`config.mk`:
```
export PLATFORM = ihp-sg13g2
export DESIGN_NAME = ctrlport_cmd_initiator
export DESIGN_NICKNAME = d
export VERILOG_FILES = /design/src/rtl/ctrlport_cmd_initiator.sv
export SDC_FILE = /design/constraint.sdc
export NUM_CORES = 1
export LEC_CHECK = 0
export BUFFER_PORTS_ARGS = -buffer_cell sg13g2_buf_2
export CAP_MARGIN = 20
export CORE_MARGIN = 25
export CORE_UTILIZATION = 35
export CTS_CLUSTER_SIZE = 4
export DETAILED_ROUTE_END_ITERATION = 8
export GPL_ROUTABILITY_DRIVEN = 0
export MAX_ROUTING_LAYER = Metal4
export PLACE_DENSITY_LB_ADDON = 0.2
export SETUP_SLACK_MARGIN = 0.3
export SYNTH_ARGS = -nofsm -noshare
export SYNTH_HDL_FRONTEND = slang
export SYNTH_SLANG_ARGS = --single-unit
```
`constraint.sdc`:
```
create_clock -name ctrlport_clk -period 1.3 [get_ports ctrlport_clk]
set_clock_uncertainty 0.05 [all_clocks]
set_input_delay 0.13 -clock ctrlport_clk [delete_from_list [all_inputs] [get_ports ctrlport_clk]]
set_output_delay 0.13 -clock ctrlport_clk [all_outputs]
set_load 0.02 [all_outputs]
```
`src/rtl/ctrlport_cmd_initiator.sv`:
```
// CtrlPort initiator: turns a command stream into single CtrlPort requests,
// waits for the ack with a bounded timeout and returns a response beat.
//
// state | meaning
// ------+------------------------------------------------------------
// IDLE  | s_cmd_ready high, waiting for a command
// REQ   | one-cycle read or write strobe, wait counter cleared
// WAIT  | counting cycles until resp_ack or TIMEOUT
// RESP  | m_rsp_valid high until m_rsp_ready
module ctrlport_cmd_initiator #(
  parameter int unsigned TIMEOUT  = 64,
  parameter logic [31:0] ERR_DATA = 32'hDEADBEEF
) (
  input  logic        ctrlport_clk,
  input  logic        ctrlport_rst_n,
  input  logic        s_cmd_valid,
  output logic        s_cmd_ready,
  input  logic        s_cmd_wr,
  input  logic [19:0] s_cmd_addr,
  input  logic [31:0] s_cmd_data,
  output logic        m_ctrlport_req_wr,
  output logic        m_ctrlport_req_rd,
  output logic [19:0] m_ctrlport_req_addr,
  output logic [31:0] m_ctrlport_req_data,
  input  logic        m_ctrlport_resp_ack,
  input  logic [31:0] m_ctrlport_resp_data,
  output logic        m_rsp_valid,
  input  logic        m_rsp_ready,
  output logic [31:0] m_rsp_data,
  output logic        m_rsp_timeout,
  output logic        m_rsp_wr,
  output logic [31:0] stat_xact_count,
  output logic [15:0] stat_timeout_count,
  output logic [15:0] stat_stray_ack_count
);

  typedef enum logic [1:0] {ST_IDLE, ST_REQ, ST_WAIT, ST_RESP} state_t;

  // The counter holds (cycles spent in WAIT - 1), so the last allowed cycle is TIMEOUT-1.
  localparam logic [15:0] WAIT_LAST = 16'(TIMEOUT - 1);

  state_t      state_q, state_d;
  logic [15:0] wait_cnt_q, wait_cnt_d;
  logic        cmd_wr_q, cmd_wr_d;
  logic        cmd_ready_q, cmd_ready_d;
  logic        req_wr_q, req_wr_d;
  logic        req_rd_q, req_rd_d;
  logic [19:0] req_addr_q, req_addr_d;
  logic [31:0] req_data_q, req_data_d;
  logic        rsp_valid_q, rsp_valid_d;
  logic [31:0] rsp_data_q, rsp_data_d;
  logic        rsp_timeout_q, rsp_timeout_d;
  logic        rsp_wr_q, rsp_wr_d;
  logic [31:0] xact_cnt_q, xact_cnt_d;
  logic [15:0] to_cnt_q, to_cnt_d;
  logic [15:0] stray_cnt_q, stray_cnt_d;

  always_comb begin
    state_d       = state_q;
    wait_cnt_d    = wait_cnt_q;
    cmd_wr_d      = cmd_wr_q;
    cmd_ready_d   = cmd_ready_q;
    req_wr_d      = 1'b0;
    req_rd_d      = 1'b0;
    req_addr_d    = req_addr_q;
    req_data_d    = req_data_q;
    rsp_valid_d   = rsp_valid_q;
    rsp_data_d    = rsp_data_q;
    rsp_timeout_d = rsp_timeout_q;
    rsp_wr_d      = rsp_wr_q;
    xact_cnt_d    = xact_cnt_q;
    to_cnt_d      = to_cnt_q;
    stray_cnt_d   = stray_cnt_q;

    // Any ack we are not waiting for carries no data, late ones after a timeout included.
    if (m_ctrlport_resp_ack && (state_q != ST_WAIT) && (stray_cnt_q != 16'hFFFF)) begin
      stray_cnt_d = stray_cnt_q + 16'd1;
    end

    case (state_q)
      ST_IDLE: begin
        if (s_cmd_valid) begin
          cmd_wr_d    = s_cmd_wr;
          req_addr_d  = s_cmd_addr;
          req_data_d  = s_cmd_data;
          req_wr_d    = s_cmd_wr;
          req_rd_d    = ~s_cmd_wr;
          cmd_ready_d = 1'b0;
          state_d     = ST_REQ;
        end
      end
      ST_REQ: begin
        wait_cnt_d = 16'd0;
        state_d    = ST_WAIT;
      end
      ST_WAIT: begin
        wait_cnt_d = wait_cnt_q + 16'd1;
        if (m_ctrlport_resp_ack) begin
          rsp_data_d    = cmd_wr_q ? 32'd0 : m_ctrlport_resp_data;
          rsp_timeout_d = 1'b0;
          rsp_wr_d      = cmd_wr_q;
          rsp_valid_d   = 1'b1;
          state_d       = ST_RESP;
        end else if (wait_cnt_q == WAIT_LAST) begin
          rsp_data_d    = ERR_DATA;
          rsp_timeout_d = 1'b1;
          rsp_wr_d      = cmd_wr_q;
          rsp_valid_d   = 1'b1;
          state_d       = ST_RESP;
        end
      end
      ST_RESP: begin
        if (m_rsp_ready) begin
          rsp_valid_d = 1'b0;
          cmd_ready_d = 1'b1;
          xact_cnt_d  = xact_cnt_q + 32'd1;
          if (rsp_timeout_q && (to_cnt_q != 16'hFFFF)) begin
            to_cnt_d = to_cnt_q + 16'd1;
          end
          state_d = ST_IDLE;
        end
      end
      default: begin
        state_d     = ST_IDLE;
        cmd_ready_d = 1'b1;
        rsp_valid_d = 1'b0;
      end
    endcase
  end

  always_ff @(posedge ctrlport_clk or negedge ctrlport_rst_n) begin
    if (!ctrlport_rst_n) begin
      state_q       <= ST_IDLE;
      wait_cnt_q    <= 16'd0;
      cmd_wr_q      <= 1'b0;
      cmd_ready_q   <= 1'b1;
      req_wr_q      <= 1'b0;
      req_rd_q      <= 1'b0;
      req_addr_q    <= 20'd0;
      req_data_q    <= 32'd0;
      rsp_valid_q   <= 1'b0;
      rsp_data_q    <= 32'd0;
      rsp_timeout_q <= 1'b0;
      rsp_wr_q      <= 1'b0;
      xact_cnt_q    <= 32'd0;
      to_cnt_q      <= 16'd0;
      stray_cnt_q   <= 16'd0;
    end else begin
      state_q       <= state_d;
      wait_cnt_q    <= wait_cnt_d;
      cmd_wr_q      <= cmd_wr_d;
      cmd_ready_q   <= cmd_ready_d;
      req_wr_q      <= req_wr_d;
      req_rd_q      <= req_rd_d;
      req_addr_q    <= req_addr_d;
      req_data_q    <= req_data_d;
      rsp_valid_q   <= rsp_valid_d;
      rsp_data_q    <= rsp_data_d;
      rsp_timeout_q <= rsp_timeout_d;
      rsp_wr_q      <= rsp_wr_d;
      xact_cnt_q    <= xact_cnt_d;
      to_cnt_q      <= to_cnt_d;
      stray_cnt_q   <= stray_cnt_d;
    end
  end

  assign s_cmd_ready          = cmd_ready_q;
  assign m_ctrlport_req_wr    = req_wr_q;
  assign m_ctrlport_req_rd    = req_rd_q;
  assign m_ctrlport_req_addr  = req_addr_q;
  assign m_ctrlport_req_data  = req_data_q;
  assign m_rsp_valid          = rsp_valid_q;
  assign m_rsp_data           = rsp_data_q;
  assign m_rsp_timeout        = rsp_timeout_q;
  assign m_rsp_wr             = rsp_wr_q;
  assign stat_xact_count      = xact_cnt_q;
  assign stat_timeout_count   = to_cnt_q;
  assign stat_stray_ack_count = stray_cnt_q;

endmodule

```
-- Word-level counts from Yosys, hierarchy flattened
Cells that the tools add are included.
- $add $sub $neg: 4
- equality and inequality tests: 10
- muxes and demuxes: 23
- bitwise logic cells: 1
- reductions and logical operators: 15
- operators with widths (operator ; count):
    $mux W32 ; 3
    $add A16 B1 Y16 const B ; 3
    $add A32 B1 Y32 const B ; 1
    $ne A16 B16 Y1 const B ; 2
    $pmux W16 S2 ; 1
    $eq A16 B6 Y1 const B ; 1
    $mux W1 ; 12
    $reduce_and A3 Y1 ; 4
    $mux W2 ; 4
    $pmux W2 S4 ; 1
    $reduce_bool A2 Y1 ; 4
    $ne A2 B2 Y1 const B ; 3
    $reduce_and A2 Y1 ; 3
    $eq A2 B2 Y1 const B ; 2
    $pmux W1 S2 ; 2
    $logic_and A1 B1 Y1 ; 3
    $ne A3 B3 Y1 const B ; 1
    $eq A2 B1 Y1 const B ; 1
    $logic_not A2 Y1 ; 1
    $not A1 Y1 ; 1
- bits in registers: 173
- word-level logic and storage cells: 68

-- Longest topological paths before layout
Gate-level depths: netlist of run 1.
- depth in word-level cells: 4
- gate-level depth with buffers: 8
- gate-level depth less buffers: 5

-- Least setup slack after synthesis of run 1
No wires, ideal clock.
- path kind: reg2reg
- from: register xact_cnt_q[9] (netlist: stat_xact_count[9])
- to: register xact_cnt_q[26] (netlist: stat_xact_count[26])
- library setup time: 0.125 ns
- data arrival time: 1.208 ns
- data required time: 1.125 ns
- path slack: -0.083 ns
- cell stages (with the launch flop): 7
- buffers on the path: 1
- path through: dfrbpq_1 > nand4_1 > nor4_2 > and4_1 > buf_4 > nand4_1 > xnor2_1
- cells in the longest elaborated chain, start to end: 1
- RTL lines (element ; line ; RTL):
    from (decl) ; 54 ; logic [31:0] xact_cnt_q, xact_cnt_d;
    from (signal assigned) ; 161 ; xact_cnt_q <= xact_cnt_d;
    $add A32 B1 Y32 ; 116 ; xact_cnt_d = xact_cnt_q + 32'd1;
Every way passes these cells.
A chain may end at the register's enable or synchronous reset.

-- Worst setup path after layout of run 1
- from: register state_q[0]
- to: register xact_cnt_q[23] (netlist: stat_xact_count[23])
- cells in the longest elaborated chain, start to end: 2
- RTL lines (element ; line ; RTL):
    from (decl) ; 42 ; state_t state_q, state_d;
    from (signal assigned) ; 149 ; state_q <= state_d;
    $eq A2 B2 Y1 ; 80 ; case (state_q)
    $reduce_and A2 Y1 (no source line) ; -- ;
Every way passes these cells.

==> results.toml, run 1 <==
[status]
outcome = "finished, violations left"
violations = "max-fanout violations"

[drt]
vias = 6508
wl_per_cell_um = 29.0
totalWireLength_mm = 35.2
routed_via_density = 5.35
first_pass_iters = 4
antenna_left = 0
drc = 0
drt_iter0_drc = 247

[synth]
yosys.area_share.simple_pct = 12.7
avgSynthCellArea_um2 = 21.0
syn_area_um2 = 13500
synth_comb_area_leader = "simple AND/OR/NAND/NOR gates"
yosysUniqueCellTypes = 30
synth_xor_area_share_pct = 5.37
synth-compound-area-share_pct = 7.90
ys_seq_elements = 173
syn_nets = 733
yosys_warnings = 1
seq_area_frac_synth_pct = 62.7
syn_inst = 643
muxShareOfSynthArea_pct = 7.93

[timing]
max_slew_margin_pct = 90.2
fin_crit_ns = 1.24
finalSetupTns_ns = 0
worstMarginPinSlew_ns = 0.246
maxSlewViolCount = 0
hold_viol_final = 0
rsz0062_at_grt = "true"
drv_fanout = 1
finalSetupViolations = 0
finalCritPeriodShare_pct = 95.4
fmax_mhz = 806
holdWs_ns = 0.0692

[cells_and_area]
drive_gt1_share_pct = 42.3
fin_util_pct = 58.2
final_nets = 1295
fin_area_um2 = 22000
insertedDiodeCount = 0
final_common_cell = "buf_2"
area_delta_synth_final_pct = 62.8
most-common-layout-cells = "278 x buf_2, 143 x dfrbpq_1, 104 x buf_1"

[flow_run]
max_cap_viol_count = 0

[power]
p_leak_nw = 1220
power_density_nw_per_um2 = 1000
ir_drop_mv = 30.0
finalPower_mw = 22.0

[clock_tree]
htreeDepth = 5
cts_tree = "done"
clkLatencyLatePin_ns = 0.37
root_buffer = "buf_8"
clockBufferDepth = 3
clk_pin_slew_ns = 0.03
cts_made_buffers = 49
cts.sinks = 173

[worst_hold_path]
hold_class = "input pin to flop"

[placed_design]
post_dp_cell_area_um2 = 17000
portBuffers = 243
dp_hpwl_mm = 25.4

[grt]
antenna_found_initial = 0
overflow = 0
top_usage_layer = "Metal2"
grt_pass1_wl_mm = 51.9
grt_pass1_vias = 7182
grtUsageTotal_pct = 10.3
use_metal2_pct = 17.1
use_metal3_pct = 13.0
grt_use_metal4_pct = 0.0565
grt_start_max_net_pins = 17

[floorplan]
floorplan.rows = 51
io-pin-count = 244
fp.dieH_um = 246
tapCellCount = 0
die_area_um2 = 60700
core_um2 = 37800
dieWidth_um = 246
initial_core_util_pct = 35.8

[setup_path]
criticalPathCategory = "flop to flop"
cp.required_ns = 1.49
cp-end-kind = "flop"
arrival_ns = 1.43
cp_max_fo = 4
start_kind = "flop"
where the power goes:
| group | switching [mW] | internal [mW] |
|---|---|---|
| combinational | 3.10 | 3.42 |
| sequential | 0.550 | 9.50 |
| clock | 1.75 | 3.68 |
sequential cells by signal, indices dropped and copies added, names as in the netlist:
register,cells
m_ctrlport_req_rd,1
cmd_wr_q,1
m_rsp_valid,1
wait_cnt_q,16
m_rsp_data,32
s_cmd_ready,1
m_ctrlport_req_data,32
stat_xact_count,32
m_rsp_timeout,1
state_q,2
stat_stray_ack_count,16
m_rsp_wr,1
m_ctrlport_req_addr,20
stat_timeout_count,16
m_ctrlport_req_wr,1
final timing paths:
check | startpoint | end | depth (start not counted) | slack [ns]
min | s_cmd_valid | s_cmd_ready | 5 | 0.07
max in group asynchronous | ctrlport_rst_n | wait_cnt_q[8] | 3 | 0.76
max reg2reg | state_q[0] | stat_xact_count[23] | 7 | 0.06
min reg2reg | stat_xact_count[31] | stat_xact_count[31] | 1 | 0.22
max | state_q[0] | stat_xact_count[23] | 7 | 0.06
min in group asynchronous | ctrlport_rst_n | m_ctrlport_req_data[1] | 2 | 0.10
worst max-delay path, stage by stage, from the launching register on:
cell	delay, ns
dfrbpq_2	0.19
nand3_1	0.07
buf_4	0.10
nor4_2	0.18
and4_1	0.22
buf_1	0.10
buf_1	0.08
xor2_1	0.11
area by class of cell:
| class | count | area [um2] |
|---|---|---|
| clock buffers | 49 | 1500 |
| clock inverters | 13 | 70.8 |
| inverters | 40 | 225 |
| multi-input cells | 403 | 4980 |
| repair buffers | 538 | 6680 |
| fillers | 1867 | 15800 |
| flip-flops and latches | 173 | 8530 |
cells in the mapped netlist:
library cell	instances	area, um2
and3_1	11	140
xor2_1	17	247
a22oi_1	6	65.1
and4_1	10	145
dfrbpq_1	173	8480
nand2b_1	5	45.4
nand2_1	49	356
nor4_2	1	21.8
or2_1	3	27.2
nand3_1	32	290
a21o_1	16	203
nor2b_1	6	54.4
mux2_1	59	1070
inv_1	40	218
buf_2	4	36.3
xnor2_1	33	479
or3_1	2	25.4
a21oi_1	70	635
buf_1	18	131
nor2_1	14	102
nor2_2	1	10.9
nor3_1	14	127
nand2_2	1	10.9
nand4_1	11	120
nor3_2	1	16.3
o21ai_1	18	163
or4_1	1	14.5
nor4_1	3	32.7
buf_4	5	72.6
and2_1	19	172
per-layer routing:
metal / share of wire [%] / vias to the layer above / wire length, um
Metal5: 0 / - / 0
Metal4: 0.62 / 0 / 217
Metal3: 47 / 56 / 16500
Metal2: 53 / 2961 / 18600
Metal1: - / 3491 / -
metrics by stage:
step / worst slack, ns / cells
final: 0.0598 / 1216
after floorplan: -0.0578 / 643
after detailed placement: 0.0277 / 993
after global placement: 0.0380 / 993
after global routing: -0.0587 / 1216
after CTS: 0.0616 / 1184
logic make-up after synthesis:
| logic type | after synthesis |
|---|---|
| AOI/OAI and AO/OA | 110 |
| xor gates and xnor gates | 50 |
| buffers and inverters | 67 |
| DFF | 173 |
| muxes | 59 |
| and+or+nand+nor | 184 |
what timing repair did:
| action | in CTS | in global routing |
|---|---|---|
| pin swaps | 46 | 45 |
| hold buffers | 86 | 0 |
| setup endpoints to repair | 171 | 164 |
| setup buffers | 43 | 32 |
| hold endpoints to repair | 88 | 0 |
| resized for setup | 85 | 101 |
No activity file was read; power rests on OpenSTA's default activity.
==> run 2: changes to the inputs <==
--- a/config.mk
+++ b/config.mk
@@ -5,6 +5,7 @@
 export SDC_FILE = /design/constraint.sdc
 export NUM_CORES = 1
 export LEC_CHECK = 0
+export ABC_AREA = 1
 export BUFFER_PORTS_ARGS = -buffer_cell sg13g2_buf_2
 export CAP_MARGIN = 20
 export CORE_MARGIN = 25
==> run 2 against run 1 <==
  * The flow finishes with violations (max-fanout violations, negative setup slack)
  * Flip-flop and latch count is the same
  * First-iteration DRC count grew 45%
  * Routed wire length shrank 2.6%
  * Largest power group unchanged
==> results.toml, run 2 <==
[placed_design]
portBuffers = 243
dp_hpwl_mm = 24.6

[status]
outcome = "finished, violations left"
violations = "max-fanout violations, negative setup slack"

[floorplan]
dieWidth_um = 243
core_um2 = 36400
fp.dieH_um = 243
floorplan.rows = 50
die_area_um2 = 59100
io-pin-count = 244
tapCellCount = 0
initial_core_util_pct = 35.9

[clock_tree]
clockBufferDepth = 3
clkLatencyLatePin_ns = 0.37
cts_tree = "done"
htreeDepth = 5
cts_made_buffers = 49
root_buffer = "buf_8"
cts.sinks = 173
clk_pin_slew_ns = 0.03

[drt]
antenna_left = 0
totalWireLength_mm = 34.3
wl_per_cell_um = 26.5
first_pass_iters = 5
drt_iter0_drc = 357
drc = 0
vias = 6765
routed_via_density = 5.21

[setup_path]
critPathBufInv = 5
cp_max_fo = 3
max_stage_delay_ns = 0.19
cp-end-kind = "flop"
cp.required_ns = 1.51
criticalPathCategory = "flop to flop"
start_kind = "flop"
crit_slowest_cell = "dfrbpq_2"
reg2reg_slack_ns = -0.24
cp_cell_sequence = "nand2_2 > nor2b_2 > nand2_2 > buf_2 > nor2_2 > nand4_1 > nor3_2 > nand4_1 > buf_2 > buf_1 > buf_8 > inv_2 > a21oi_2 > nor2b_1"
crit_family = "simple AND/OR/NAND/NOR gates"
arrival_ns = 1.75

[grt]
grt_pass1_wl_mm = 50.3
antenna_found_initial = 0
grtUsageTotal_pct = 10.4
grt_pass1_vias = 7101
overflow = 0
grt_start_max_net_pins = 17

[synth]
synth_top_area_cell = "dfrbpq_1"
yosys_warnings = 1
ys_seq_elements = 173
avgSynthCellArea_um2 = 20.1
yosysUniqueCellTypes = 25
ys.flop_type = "dfrbpq_1"
yosys.cell_count.top_type = "dfrbpq_1"
synth_comb_area_leader = "simple AND/OR/NAND/NOR gates"
synthTopCellsByArea = "dfrbpq_1 65%, mux2_1 7.2%, nand2_1 3.7%, inv_1 3.6%, nor2_1 2.8%"
syn_inst = 651
seq_area_frac_synth_pct = 64.9
synth-compound-area-share_pct = 5.75
syn_nets = 741
yosys.area_share.simple_pct = 13.4
syn_area_um2 = 13100
yosysTopAreaCellShare_pct = 64.9
muxShareOfSynthArea_pct = 7.23
yosys-top-cells-count = "173 x dfrbpq_1, 86 x inv_1, 67 x nand2_1"
synth_xor_area_share_pct = 4.22

[timing]
worstMarginPinSlew_ns = 0.231
fmax_mhz = 647
holdWs_ns = 0.0219
setup_slack_ns = -0.245
maxSlewViolCount = 0
fin_crit_ns = 1.54
drv_fanout = 1
hold_viol_final = 0
finalSetupViolations = 30
finalCritPeriodShare_pct = 119
rsz0062_at_grt = "true"
max_slew_margin_pct = 90.8

[cells_and_area]
fin_util_pct = 59.2
area_delta_synth_final_pct = 65.0
final_nets = 1376
drive_gt1_share_pct = 39.8
insertedDiodeCount = 0
most-common-layout-cells = "283 x buf_2, 170 x buf_1, 143 x dfrbpq_1"
final_common_cell = "buf_2"

[power]
ir_drop_mv = 40.1
power_density_nw_per_um2 = 991
p_leak_nw = 1130

[worst_hold_path]
hold_class = "input pin to flop"

[flow_run]
max_cap_viol_count = 0
## run 2: cell types whose count changed after synthesis, moves of 9 or more
| cell | delta |
|---|---|
| and3_1 | -10 |
| a21oi_1 | -37 |
| nand2_1 | +18 |
| xnor2_1 | -9 |
| nor2b_1 | +13 |
| and4_1 | -10 |
| a22oi_1 | +19 |
| nor2_1 | +36 |
| inv_1 | +46 |
| and2_1 | -15 |
| a21o_1 | -14 |
## run 2: worst reg2reg max path, delay by kind of cell, from the launching register on
family | cells | stage delay [ns]
buffers and inverters | 5 | 0.41
DFF | 1 | 0.19
AOI/OAI and AO/OA | 1 | 0.05
and+or+nand+nor | 8 | 0.73
## run 2: routing by layer
layer	wire length [um]	track usage, %
Metal5	0	-
Metal4	1020	0.0814
Metal2	18100	18.5
Metal3	15300	12.1
## run 2: worst paths after layout
path,cells past startpoint,endpoint,start
worst max-delay path,14,stat_xact_count[24],state_q[1]
min in group asynchronous,2,stat_stray_ack_count[9],ctrlport_rst_n
worst max register to register,14,stat_xact_count[24],state_q[1]
max in group asynchronous,5,m_ctrlport_req_data[5],ctrlport_rst_n
worst min-delay path,5,state_q[0],s_cmd_valid
worst min register to register,2,m_rsp_data[6],m_rsp_data[6]
## run 2: cell families after synthesis
family / Yosys count
muxes: 52
DFF: 173
xor gates and xnor gates: 38
AOI/OAI and AO/OA: 77
and+or+nand+nor: 208
buffers and inverters: 103
## run 2: power by group
| group | internal, mW | switching (mW) | total, mW |
|---|---|---|---|
| clock network | 3.69 | 1.74 | 5.43 |
| logic | 2.94 | 2.90 | 5.83 |
| registers | 9.54 | 0.542 | 10.1 |
## run 2: per-stage QoR
step	setup WS, ns	cells	setup TNS [ns]	power, mW	area (um2)
final	-0.245	1298	-3.09	21.4	21500
after floorplan	-0.402	651	-2.31	12.7	13400
after global placement	-0.230	1050	-1.50	15.1	16900
after CTS	-0.157	1254	-1.50	21.1	20800
after detailed placement	-0.318	1050	-2.41	15.1	16900
after global routing	-0.362	1298	-10.54	22.3	21500
## run 2: layout make-up
| type | count | area (um2) |
|---|---|---|
| flip-flops and latches | 173 | 8530 |
| multi-input cells | 375 | 4330 |
| inverters | 87 | 517 |
| fillers | 1836 | 14800 |
| clock buffers | 50 | 1510 |
| clock inverters | 13 | 70.8 |
| repair buffers | 600 | 6580 |
## run 2: timing repair
| item | in CTS | in global routing |
|---|---|---|
| hold buffers | 87 | 0 |
| pin swaps | 25 | 20 |
| gates resized for setup | 88 | 67 |
| hold endpoints to repair | 93 | 0 |
| endpoints found under the setup margin | 166 | 174 |
| setup buffers | 54 | 44 |
